--- config.mk ---
export PLATFORM = asap7
export DESIGN_NAME = pd0_datapath
export DESIGN_NICKNAME = d
export VERILOG_FILES = /design/src/rtl/constants_pkg.sv /design/src/rtl/pd0_datapath_alu.sv /design/src/rtl/pd0_datapath.sv
export SDC_FILE = /design/constraint.sdc
export NUM_CORES = 1
export LEC_CHECK = 0
export BUFFER_PORTS_ARGS = -buffer_cell BUFx4_ASAP7_75t_R
export CAP_MARGIN = 15
export CORE_UTILIZATION = 49
export CORNER = TC
export DETAILED_ROUTE_END_ITERATION = 6
export MAX_ROUTING_LAYER = M5
export PLACE_DENSITY_LB_ADDON = 0.2
export SYNTH_ARGS = -nofsm -noshare
export SYNTH_HDL_FRONTEND = slang
export SYNTH_SLANG_ARGS = --single-unit
--- constraint.sdc ---
# times in ps, capacitances in fF
create_clock -name clk -period 460 [get_ports clk]
set_clock_uncertainty 15 [all_clocks]
set_input_delay 23 -clock clk [delete_from_list [all_inputs] [get_ports clk]]
set_output_delay 23 -clock clk [all_outputs]
set_load 3 [all_outputs]
--- src/rtl/constants_pkg.sv ---
`default_nettype none
// ============================================================================
// Module      : constants_pkg
// Description : Shared constants and types for the PD0 bring-up datapath.
// Revision    : 1.0 - initial release
// ============================================================================
package constants_pkg;

    // ALU operation select encoding
    typedef enum logic [1:0] {
        ADD = 2'd0,
        SUB = 2'd1,
        AND = 2'd2,
        OR  = 2'd3
    } aluSel_e;

    localparam int c_DWIDTH_DEFAULT = 8;

endpackage : constants_pkg
`default_nettype wire

--- src/rtl/pd0_datapath_alu.sv ---
`default_nettype none
// ============================================================================
// Module      : alu
// Description : Combinational 4-function ALU (ADD/SUB/AND/OR) with zero and
//               negative flags derived from the truncated result.
// Revision    : 1.0 - initial release
// ============================================================================
module alu
    import constants_pkg::*;
#(
    parameter int DWIDTH = c_DWIDTH_DEFAULT
) (
    input  aluSel_e           sel_i,
    input  logic [DWIDTH-1:0] op1_i,
    input  logic [DWIDTH-1:0] op2_i,
    output logic [DWIDTH-1:0] res_o,
    output logic              zero_o,
    output logic              neg_o
);

    logic [DWIDTH-1:0] w_res;

    // Select the operation; arithmetic wraps modulo 2^DWIDTH
    always_comb begin
        w_res = '0;
        case (sel_i)
            ADD:     w_res = op1_i + op2_i;
            SUB:     w_res = op1_i - op2_i;
            AND:     w_res = op1_i & op2_i;
            OR:      w_res = op1_i | op2_i;
            default: w_res = '0;
        endcase
    end

    assign res_o  = w_res;
    assign zero_o = (w_res == '0);
    assign neg_o  = w_res[DWIDTH-1];

endmodule : alu
`default_nettype wire

--- src/rtl/pd0_datapath.sv ---
`default_nettype none
// ============================================================================
// Module      : pd0_datapath
// Description : PD0 bring-up datapath: exposed combinational ALU, a single
//               registered-data path, and a three-stage add-then-subtract
//               pipeline whose result reproduces op2 two clocks later.
// Revision    : 1.0 - initial release
// ============================================================================
module pd0_datapath
    import constants_pkg::*;
#(
    parameter int DWIDTH = c_DWIDTH_DEFAULT
) (
    input  logic              clk,
    input  logic              rst,
    // Exposed ALU
    input  logic [1:0]        alu_sel_i,
    input  logic [DWIDTH-1:0] alu_op1_i,
    input  logic [DWIDTH-1:0] alu_op2_i,
    output logic [DWIDTH-1:0] alu_res_o,
    output logic              alu_zero_o,
    output logic              alu_neg_o,
    // Register path
    input  logic [DWIDTH-1:0] reg_in_i,
    output logic [DWIDTH-1:0] reg_out_o,
    // Add-then-subtract pipeline
    input  logic [DWIDTH-1:0] tsp_op1_i,
    input  logic [DWIDTH-1:0] tsp_op2_i,
    output logic [DWIDTH-1:0] tsp_res_o
);

    logic [DWIDTH-1:0] r_reg;
    logic [DWIDTH-1:0] r_s1_sum;
    logic [DWIDTH-1:0] r_s1_op1;
    logic [DWIDTH-1:0] r_tsp_res;

    logic [DWIDTH-1:0] w_sum;
    logic [DWIDTH-1:0] w_diff;

    // Pipeline ALU flags are not needed; names keep them visibly unused
    logic              w_unused_s1_zero;
    logic              w_unused_s1_neg;
    logic              w_unused_s2_zero;
    logic              w_unused_s2_neg;

    // ------------------------------------------------------------------
    // Exposed ALU: purely combinational, independent of clk/rst
    // ------------------------------------------------------------------
    alu #(.DWIDTH(DWIDTH)) u_alu_main (
        .sel_i  (aluSel_e'(alu_sel_i)),
        .op1_i  (alu_op1_i),
        .op2_i  (alu_op2_i),
        .res_o  (alu_res_o),
        .zero_o (alu_zero_o),
        .neg_o  (alu_neg_o)
    );

    // ------------------------------------------------------------------
    // Register path
    // ------------------------------------------------------------------
    // One-cycle data register; reset takes priority over new data
    always_ff @(posedge clk) begin
        if (rst) begin
            r_reg <= '0;
        end else begin
            r_reg <= reg_in_i;
        end
    end

    assign reg_out_o = r_reg;

    // ------------------------------------------------------------------
    // Pipeline stage 1: sum = op1 + op2
    // ------------------------------------------------------------------
    alu #(.DWIDTH(DWIDTH)) u_alu_s1 (
        .sel_i  (ADD),
        .op1_i  (tsp_op1_i),
        .op2_i  (tsp_op2_i),
        .res_o  (w_sum),
        .zero_o (w_unused_s1_zero),
        .neg_o  (w_unused_s1_neg)
    );

    // Capture the wrapped sum alongside op1 so stage 2 can undo the add
    always_ff @(posedge clk) begin
        if (rst) begin
            r_s1_sum <= '0;
            r_s1_op1 <= '0;
        end else begin
            r_s1_sum <= w_sum;
            r_s1_op1 <= tsp_op1_i;
        end
    end

    // ------------------------------------------------------------------
    // Pipeline stage 2: diff = sum - op1, which recovers op2 mod 2^DWIDTH
    // ------------------------------------------------------------------
    alu #(.DWIDTH(DWIDTH)) u_alu_s2 (
        .sel_i  (SUB),
        .op1_i  (r_s1_sum),
        .op2_i  (r_s1_op1),
        .res_o  (w_diff),
        .zero_o (w_unused_s2_zero),
        .neg_o  (w_unused_s2_neg)
    );

    // Stage 3 output register driving the pipeline result
    always_ff @(posedge clk) begin
        if (rst) begin
            r_tsp_res <= '0;
        end else begin
            r_tsp_res <= w_diff;
        end
    end

    assign tsp_res_o = r_tsp_res;

endmodule : pd0_datapath
`default_nettype wire

### Yosys cells after proc, flatten, opt, wreduce, memory -nomap -nowiden

Index checks and enable logic that the tools add are counted.

| cells by class | value |
|---|---|
| multiplexer cells | 1 |
| add/sub/neg operators | 4 |
| divide/modulo/power cells | 0 |
| magnitude comparators | 0 |
| multiply operators | 0 |
| bitwise operators | 2 |
| equal/unequal tests | 3 |
| reductions and logical operators | 2 |
| shift-type cells | 0 |

Operator list:

| operator | number |
|---|---|
| case mux 8 bit (4 select lines) | 1 |
| adder 8 bit | 2 |
| subtractor 8 bit | 2 |
| AND 8 bit | 1 |
| logical NOT 8 bit | 1 |
| OR 8 bit | 1 |
| equality test 2 bit (second input constant) | 2 |
| equality test 2 x 1 -> 1 bit (second input constant) | 1 |
| logical NOT 2 bit | 1 |

| storage, ports and cells | value |
|---|---|
| memory bits (writable) | 0 |
| input bits | 44 |
| register bits | 32 |
| bits in read-only memories | 0 |
| output and inout port bits | 26 |
| word-level logic and storage cells | 16 |
| bits in latches | 0 |
| memories kept | 0 |

### Logic depth before layout (Yosys ltp)

Gate-level depths: netlist of run 1.

| logic depth | value |
|---|---|
| depth in word-level cells | 3 |
| gate-level depth with buffers | 14 |
| gate-level depth less buffers | 12 |

### Modules after synthesis

From an unflattened synthesis of run 1, not the netlist that was laid out.

| unflattened totals | value |
|---|---|
| cells, all modules | 412 |
| area total of the unflattened synthesis | 48.653 um2 |

Modules (own cells, without submodules):

| module | seq. area each (um2) | instances | area an instance (um2) | cells an instance |
|---|---|---|---|---|
| alu (u_alu_s1 ...) | 0.000 | 2 | 11.154 | 99 |
| pd0_datapath | 9.331 | 1 | 14.186 | 102 |
| alu (u_alu_main) | 0.000 | 1 | 12.160 | 112 |

### Worst setup path after synthesis of run 1

OpenSTA, ideal clock, no wires.

| timing path | value |
|---|---|
| path kind | input -> output |
| start | input alu_sel_i[1] |
| end | output alu_res_o[7] |
| required time | 422.0 ps |
| stages | 14 |
| buffers on the path | 2 |
| arrival | 439.9 ps |
| slack | -17.9 ps |
| cell sequence | INVx2 -> BUFx2 -> AO21x1 -> XNOR2x2 -> FAx1 -> FAx1 -> OR2x2 -> OA31x2 -> OA31x2 -> OA21x2 -> OR3x1 -> AO21x1 -> NAND2x1 -> BUFx2 |

| between the ends | value |
|---|---|
| cells in the longest elaborated chain, start to end | 2 |
| elaborated cells on any way between the ends | 5 |

Ends and longest elaborated chain:

| item | RTL line | source |
|---|---|---|
| start: declaration | pd0_datapath.sv:17 | `input logic [1:0] alu_sel_i,` |
| equality test 2 bit (tied with other cells) | pd0_datapath_alu.sv:26 | `case (sel_i)` |
| case mux 8 bit (4 select lines) (*) | pd0_datapath_alu.sv:26 |  |
| end: declaration | pd0_datapath.sv:20 | `output logic [DWIDTH-1:0] alu_res_o,` |

Mark *: on every way between the ends. The rest lies on a longest branch, timed or not.

### Worst setup path in the final report of run 1

| timing path | value |
|---|---|
| start | input alu_op2_i[0] |
| end | output alu_zero_o |

| between the ends | value |
|---|---|
| cells in the longest elaborated chain, start to end | 3 |
| elaborated cells on any way between the ends | 6 |

Ends and longest elaborated chain:

| item | RTL line | source |
|---|---|---|
| start: declaration | pd0_datapath.sv:19 | `input logic [DWIDTH-1:0] alu_op2_i,` |
| subtractor 8 bit (tied with other cells) | pd0_datapath_alu.sv:28 | `SUB: w_res = op1_i - op2_i;` |
| case mux 8 bit (4 select lines) (*) | pd0_datapath_alu.sv:26 |  |
| logical NOT 8 bit (*) | pd0_datapath_alu.sv:36 | `assign zero_o = (w_res == '0);` |
| end: declaration | pd0_datapath.sv:21 | `output logic alu_zero_o,` |

Marked as above.

==> impl_metrics.ini, run 1 <==
[run_status]
outcome = complete, no violations

[final_layout]
fin_cells = 425
antenna_cells = 0
layout_commonest_cell = BUFx4
fillers = 332
syn_to_final_growth_pct = 33.7
drive_gt1_share_pct = 58.1
mostFrequentLayoutCells = BUFx4 (69), INVx1 (45), BUFx2 (40)
fin_nets = 417
fin_util_pct = 67.0

[power]
switching_share_pct = 31.3
leakagePower_nw = 35.9
pwr-share-comb_pct = 46.5
p_per_area_mw_per_mm2 = 6030
finalPower_uw = 269
p_seq_share_pct = 35.8
intPower_uw = 184
p_sw_uw = 84.2
p_clk_share_pct = 17.7
ir_worst_vdd_v = 0.00131

[drt]
wl_m3_um = 304
ant_nets = 0
wl_per_cell_um = 1.37
viasPerCell = 5.73
drt_pass1_iterations = 4
drt_iter0_markers = 23
drt_wl_total_um = 584
drc_errors = 0
wl_m2_um = 182
m4_length_um = 51
vias = 2434

[worst_setup_path]
regToRegStartpoint = r_s1_op1[0]
startpoint_type = primary input
worstPathRequired_ps = 422
crit_arrival_ps = 407
end_kind = output pin
worst-setup-path-type = in -> out
crit_start = alu_op2_i[0]
path_max_fanout = 6
rr_worst_depth = 11

[sta]
fmax_ghz = 2.25
setup_viol = 0
finalHoldViolations = 0
slew_violations = 0
max_slew_margin_pct = 46.8
fin_ws_ps = 14.6
finalCritPeriodShare_pct = 96.8
fin_crit_ps = 445
tightestPinTransition_ps = 170

[place]
detailedPlacementHpwl_um = 460
dp_slack_ps = 11.1
port_buffers = 69
dp.cells = 381
gp_congestion = 0.603

[min_path]
holdPathStages = 3
min_path_type = in -> reg
hp-start = tsp_op2_i[4]

[clocking]
cts_tree = done
insertion_delay_ps = 51
clk_pin_slew_ps = 28
cts.sinks = 32
h-tree-depth = 2
cts_buffer_depth = 2
cts-root-buf = BUFx2
numCtsBuffers = 5

[floorplanning]
die_area_um2 = 105
die_y_um = 10.2
dieWidth_um = 10.2
core_region_area_um2 = 66.5
initial_core_util_pct = 50.1
num_io_pins = 70
row_count = 30

[global_routing]
grt.total_usage_pct = 9.41
grt-ovfl-total = 0
grt_pass1_wl_um = 965
grt_pass1_vias = 2360
grt_max_degree = 30

[synthesis]
yosysSeqAreaShare_pct = 28.0
synth_nets = 314
ys_warn_count = 1
synth-async-reset-ratio_pct = 0
synth_seq_cells = 32
yosysUniqueCellTypes = 36
postSynthCellCount = 261
synth_area_per_cell_um2 = 0.128
netlist_area_um2 = 33.3
synthFlopType = DFFHQNx1

[flow_run]
cap_violations = 0
-- sequential cells by signal, indices dropped and copies added (netlist names) --
register and cells:
r_s1_sum 8, reg_out_o 8, tsp_res_o 8, r_s1_op1 8
-- stage by stage --
stage / TNS (ps) / cell area [µm²] / hold slack (ps)
2_1_floorplan: 0 / 33.3 / 3.50
3_3_place_gp: 0 / 41.2 / 30.5
3_5_place_dp: 0 / 41.2 / 30.5
4_1_cts: 0 / 44.4 / 0.247
5_1_grt: -2.02 / 44.5 / 0.682
6_report: 0 / 44.5 / 1.65
-- power by group through the flow --
| stage | Sequential (mW) | Clock [mW] | Combinational, mW |
|---|---|---|---|
| 2_1_floorplan | 0.0993 | 0 | 0.0894 |
| 3_3_place_gp | 0.0995 | 0 | 0.118 |
| 3_5_place_dp | 0.0997 | 0 | 0.119 |
| 4_1_cts | 0.0962 | 0.0482 | 0.125 |
| 5_1_grt | 0.0966 | 0.0508 | 0.130 |
| 6_report | 0.0962 | 0.0475 | 0.125 |
-- final cells by class --
class | count | area (µm²) | area share, %
clock buffers | 7 | 0.598 | 1.34
repair buffers | 109 | 10.0 | 22.5
clock inverters | 1 | 0.0729 | 0.164
multi-input cells | 168 | 20.6 | 46.3
flip-flops and latches | 32 | 9.33 | 20.9
well taps | 60 | 1.75 | 3.93
inverters | 48 | 2.14 | 4.81
-- final timing paths --
kind | endpoint | slack (ps)
setup / recovery | alu_zero_o | 15
hold / removal | r_s1_sum[4] | 2
hold reg to reg | tsp_res_o[0] | 55
setup reg to reg | tsp_res_o[7] | 94
-- cell usage after synthesis, drive strengths merged (2+ instances only) --
cell type	number	share of area, %
AND2	35	9.4
AND3	3	0.79
AND4	2	0.66
AO21	9	2.4
AO22	3	1.2
AO221	3	1.3
AO32	4	1.4
AOI211	3	1.6
AOI22	2	0.88
BUF	13	3.7
DFFHQN	32	28
FA	9	5.5
INV	48	6.4
MAJ	14	5.5
NAND2	7	1.8
NOR2	9	2.4
NOR3	3	1.4
OA21	6	1.8
OA211	4	1.4
OA31	2	1.3
OAI21	5	1.8
OR2	4	1.1
OR3	4	1.1
OR4	3	0.92
XNOR2	23	11
XOR2	6	2.9
-- kinds of logic after synthesis --
kind of cell | synth area share [%]
AOI/OAI and AO/OA | 16.4
buffers and inverters | 10.1
DFF | 28.0
and+or+nand+nor | 20.3
xor gates and xnor gates | 14.1
adders and majority gates | 11.0
-- repair_timing --
item / CTS / global route
setup buffers: 0 / 1
gates resized for setup: 0 / 1
endpoints found under the hold margin: 19 / 1
endpoints found under the setup margin: 0 / 3
hold buffers: 34 / 1
-- metal layers --
metal | vias to the layer above | track usage, % | share of wire (%)
M4 | 49 | 1.88 | 8.7
M1 | 1015 | - | -
M6 | 0 | - | 0
M3 | 122 | 15.8 | 52
M5 | 0 | 3.67 | 7.7
M2 | 1248 | 13.6 | 31
M7 | - | - | 0
-- worst max-delay path, cell delays in order --
cell,delay [ps]
BUFx4,27
INVx2,12
AO21x1,18
XNOR2x2,38
FAx1,34
FAx1,38
BUFx3,29
XNOR2x2,26
XNOR2x2,29
AOI21x1,11
OR4x1,41
NOR3x1,16
AND4x2,35
BUFx4,27
No activity file was read; power rests on OpenSTA's default activity.
==> run 2: changes to the inputs <==
--- a/config.mk
+++ b/config.mk
@@ -7,11 +7,11 @@
 export LEC_CHECK = 0
 export BUFFER_PORTS_ARGS = -buffer_cell BUFx4_ASAP7_75t_R
 export CAP_MARGIN = 15
-export CORE_UTILIZATION = 49
+export CORE_UTILIZATION = 54
 export CORNER = TC
 export DETAILED_ROUTE_END_ITERATION = 6
 export MAX_ROUTING_LAYER = M5
-export PLACE_DENSITY_LB_ADDON = 0.2
+export PLACE_DENSITY = 0.9
 export SYNTH_ARGS = -nofsm -noshare
 export SYNTH_HDL_FRONTEND = slang
 export SYNTH_SLANG_ARGS = --single-unit
==> constraint.sdc (replaced) <==
# times in ps, capacitances in fF
create_clock -name clk -period 511 [get_ports clk]
set_clock_uncertainty 15 [all_clocks]
set_input_delay 25.55 -clock clk [delete_from_list [all_inputs] [get_ports clk]]
set_output_delay 25.55 -clock clk [all_outputs]
set_load 3 [all_outputs]
==> run 2 against run 1 <==
  * Routed wire length grew 5.7%
  * Sequential power shrank 9.8%
  * Non-clock buffer count shrank 13
  * Cell count shrank 4.2%
  * Sequential share of layout area grew 0.56 points
  * Sequential cell count is the same
  * First-iteration DRC count grew 26%
  * Register-to-register slack gained 51 ps
  * Critical path depth is the same
  * Via count shrank 2.5%
  * Largest power group unchanged
==> impl_metrics.ini, run 2 (same netlist as run 1, synthesis figures left out) <==
[worst_setup_path]
crit_arrival_ps = 438
path_max_fanout = 14
cp_cell_sequence = BUFx4 -> INVx2 -> AO21x1 -> XNOR2x2 -> FAx1 -> FAx1 -> OR2x2 -> OA31x2 -> OA31x2 -> OA21x2 -> OR3x1 -> AO21x1 -> AND4x2 -> BUFx4
cp_num_cells = 14
startpoint_type = primary input
crit_buf_inv = 3
end_kind = output pin
worstPathRequired_ps = 470
worst-setup-path-type = in -> out
cp_top_family = compound AO/OA/AOI/OAI gates
max_stage_delay_ps = 45
rr_worst_depth = 11
slowest_stage = FAx1

[clocking]
cts_tree = done
clk_pin_slew_ps = 26
numCtsBuffers = 5
cts-root-buf = BUFx2
insertion_delay_ps = 49
cts.sinks = 32
cts_buffer_depth = 2
h-tree-depth = 2

[drt]
drt_pass1_iterations = 2
wl_m2_um = 198
maxUsedRoutingLayer = M5
vias = 2374
drt_iter0_markers = 29
wl_per_cell_um = 1.52
viasPerCell = 5.83
wl_m3_um = 335
drc_errors = 0
drt_wl_total_um = 617
ant_nets = 0
m4_length_um = 56

[min_path]
holdPathStages = 3
min_path_type = in -> reg

[global_routing]
grt.total_usage_pct = 10.0
grt-ovfl-total = 0
grt_pass1_vias = 2316
grt_pass1_wl_um = 978
grt_max_degree = 30

[final_layout]
antenna_cells = 0
layout_commonest_cell = BUFx4
fin_nets = 404
final_area_um2 = 43.4
syn_to_final_growth_pct = 30.2
mostFrequentLayoutCells = BUFx4 (69), INVx1 (46), AND2x2 (34)
drive_gt1_share_pct = 56.1

[floorplanning]
die_y_um = 9.85
dieWidth_um = 9.85
row_count = 28
die_area_um2 = 97.1
core_region_area_um2 = 58.8
initial_core_util_pct = 56.7
num_io_pins = 70

[sta]
slew_violations = 0
finalSetupTns_ps = 0
setup_viol = 0
fmax_ghz = 2.09
fin_crit_ps = 478
max_slew_margin_pct = 48.4
rsz0062_at_grt = false
finalCritPeriodShare_pct = 93.6
tightestPinTransition_ps = 165
finalHoldViolations = 0

[power]
finalPower_uw = 240
p_per_area_mw_per_mm2 = 5540
leakagePower_nw = 34.8
ir_worst_vdd_v = 0.00136

[place]
gp_congestion = 0.628
detailedPlacementHpwl_um = 473
port_buffers = 69
placed_cell_area_um2 = 40.8

[run_status]
outcome = complete, no violations

[flow_run]
cap_violations = 0
run 2: cell count changes in the layout (fill, tap and decap cells not counted), sizes merged:
cell / before / now
BUF: 116 / 103
INV: 49 / 48
run 2: what timing repair did:
item / 4_1_cts / 5_1_grt
setup endpoints to repair: 0 / 0
endpoints found under the hold margin: 19 / 3
hold buffers: 23 / 3
resized for setup: 0 / 0
setup buffers: 0 / 0
run 2: area by class of cell:
| type | count | area (µm²) |
|---|---|---|
| Timing Repair Buffer | 96 | 9.03 |
| Multi-Input combinational cell | 168 | 20.6 |
| Fill cell | 270 | 15.4 |
| Inverter | 48 | 2.13 |
| Sequential cell | 32 | 9.33 |
| Clock buffer | 7 | 0.642 |
| Tap cell | 56 | 1.63 |
run 2: final timing paths:
kind	from	to	slack, ps
setup / recovery	alu_sel_i[1]	alu_zero_o	33
hold / removal	tsp_op2_i[3]	r_s1_sum[3]	2
setup reg to reg	r_s1_op1[0]	tsp_res_o[7]	146
hold reg to reg	r_s1_sum[0]	tsp_res_o[0]	54
run 2: metrics by stage:
step | util, % | setup WS (ps) | instances | hold slack [ps]
final | 73.8 | 32.8 | 407 | 2.33
after global routing | 73.8 | 18.8 | 407 | 0.408
after CTS | 73.4 | 31.1 | 404 | 0.529
after detailed placement | 69.5 | 31.7 | 374 | 32.5
after global placement | 69.5 | 37.5 | 374 | 32.1
after floorplan | - | 28.0 | 261 | 6.05
run 2: report_power, final:
group	internal, mW	leakage, nW	switching [mW]
sequential	0.0833	7.29	0.00342
combinational	0.0628	26.8	0.0476
clock	0.0200	0.716	0.0230
total	0.166	34.8	0.0739
run 2: worst min-delay path, cell delays in order:
cell    delay, ps
BUFx4          23
FAx1           20
NOR2x1         13
run 2: layer usage:
metal / vias up / GRT usage (%)
M3: 129 / 17.7
M2: 1216 / 13.4
M4: 41 / 3.20
M7: - / -
M1: 988 / -
M5: 0 / 2.78
M6: 0 / -
==> run 3: changes to the inputs <==
==> constraint.sdc (replaced) <==
# times in ps, capacitances in fF
create_clock -name clk -period 510 [get_ports clk]
set_clock_uncertainty 15 [all_clocks]
set_input_delay 25.5 -clock clk [delete_from_list [all_inputs] [get_ports clk]]
set_output_delay 25.5 -clock clk [all_outputs]
set_load 3 [all_outputs]
==> run 3 against run 2 <==
  * Design area rose by 0.71%
  * First-iteration DRC count fell by 48%
  * Sequential share of layout area fell by 0.15 points
  * Register-to-register slack got worse by 8 ps
  * Non-clock buffer count rose by 4
  * Critical endpoint unchanged
==> impl_metrics.ini, run 3 (same netlist as run 1, synthesis figures left out) <==
[place]
detailedPlacementHpwl_um = 474
placed_cell_area_um2 = 40.9
gp_congestion = 0.634
port_buffers = 69

[flow_run]
cap_violations = 0

[drt]
viasPerCell = 5.89
drt_iter0_markers = 15
ant_nets = 0
wl_m3_um = 354
drt_pass1_iterations = 3
vias = 2419
m4_length_um = 62
drc_errors = 0
wl_m2_um = 208
wl_per_cell_um = 1.59
drt_wl_total_um = 654

[clocking]
cts_buffer_depth = 2
insertion_delay_ps = 51
cts-root-buf = BUFx2
cts.sinks = 32
cts_resized = 0
cts_tree = done
cts_setup_buffers = 0
h-tree-depth = 2
numCtsBuffers = 5
clk_pin_slew_ps = 29

[floorplanning]
row_count = 28
die_area_um2 = 97.1
core_region_area_um2 = 58.8
dieWidth_um = 9.85
die_y_um = 9.85
initial_core_util_pct = 56.7
num_io_pins = 70

[global_routing]
grt_pass1_vias = 2368
grt-ovfl-total = 0
grt_pass1_wl_mm = 1.04
grt_max_degree = 30
grt.total_usage_pct = 10.7

[final_layout]
final_area_um2 = 43.7
multi_input_area_um2 = 20.6
fin_nets = 408
antenna_cells = 0
layout_commonest_cell = BUFx4
mostFrequentLayoutCells = BUFx4 (69), INVx1 (46), BUFx2 (35)
regArea_um2 = 9.33
fillers = 264
drive_gt1_share_pct = 56.6
syn_to_final_growth_pct = 31.1

[power]
leakagePower_nw = 35.2
p_per_area_mw_per_mm2 = 5560
ir_worst_vdd_v = 0.00174

[sta]
fmax_ghz = 2.07
max_slew_margin_pct = 48.7
finalSetupTns_ps = 0
setup_viol = 0
rsz0062_at_grt = false
fin_crit_ps = 483
finalCritPeriodShare_pct = 94.8
finalHoldViolations = 0
tightestPinTransition_ps = 164
slew_violations = 0

[run_status]
outcome = complete, no violations

[worst_setup_path]
path_max_fanout = 14
end_kind = output pin
worstPathRequired_ps = 470
startpoint_type = primary input
worst-setup-path-type = in -> out
crit_arrival_ps = 443

[min_path]
min_path_type = in -> reg
## run 3: cell types whose count changed in the layout (fill, tap and decap cells not counted)
cell   delta
BUFx3     +1
BUFx2     +3
## run 3: routing by layer
metal	part of all wire, %	GRT usage [%]
M7	0	-
M6	0	-
M5	4.3	3.08
M4	9.5	3.20
M3	54	18.5
M2	32	14.9
## run 3: critical path, stage by stage
cell,delay [ps]
BUFx4,34
INVx2,13
AO21x1,21
XNOR2x2,38
FAx1,45
FAx1,48
OR2x2,34
OA31x2,27
OA31x2,26
OA21x2,27
OR3x1,29
AO21x1,24
AND4x2,20
BUFx4,27
## run 3: area by class of cell
class / count / area share (%)
flip-flops and latches: 32 / 21.4
repair buffers: 100 / 21.4
clock buffers: 7 / 1.47
multi-input cells: 168 / 47.2
well taps: 56 / 3.74
inverters: 48 / 4.87
## run 3: final timing paths
path / slack (ps) / depth (start not counted) / endpoint / startpoint
hold reg to reg: 53 / 2 / tsp_res_o[0] / r_s1_sum[0]
setup / recovery: 27 / 14 / alu_zero_o / alu_sel_i[1]
hold / removal: 2 / 3 / r_s1_op1[7] / tsp_op1_i[7]
setup reg to reg: 138 / 11 / tsp_res_o[7] / r_s1_op1[0]
## run 3: stage by stage
| step | hold WS, ps | setup slack, ps | util (%) | cells | total power [mW] |
|---|---|---|---|---|---|
| final | 2.30 | 26.7 | 74.3 | 411 | 0.243 |
| after global routing | -0.632 | 12.2 | 74.3 | 411 | 0.250 |
| after CTS | 0.185 | 27.6 | 73.8 | 407 | 0.241 |
| after detailed placement | 32.7 | 27.9 | 69.6 | 375 | 0.197 |
| after global placement | 32.0 | 36.8 | 69.6 | 375 | 0.196 |
| after floorplan | 6.00 | 27.1 | - | 261 | 0.170 |
## run 3: repair_timing
action                     CTS  global route
hold endpoints to repair    19             4
setup endpoints to repair    0             0
hold buffers                25             4
## run 3: where the power goes
| group | total (mW) | internal (mW) | switching (mW) |
|---|---|---|---|
| clock network | 0.0435 | 0.0201 | 0.0234 |
| logic | 0.112 | 0.0638 | 0.0484 |
| registers | 0.0870 | 0.0835 | 0.00352 |
| total | 0.243 | 0.167 | 0.0754 |
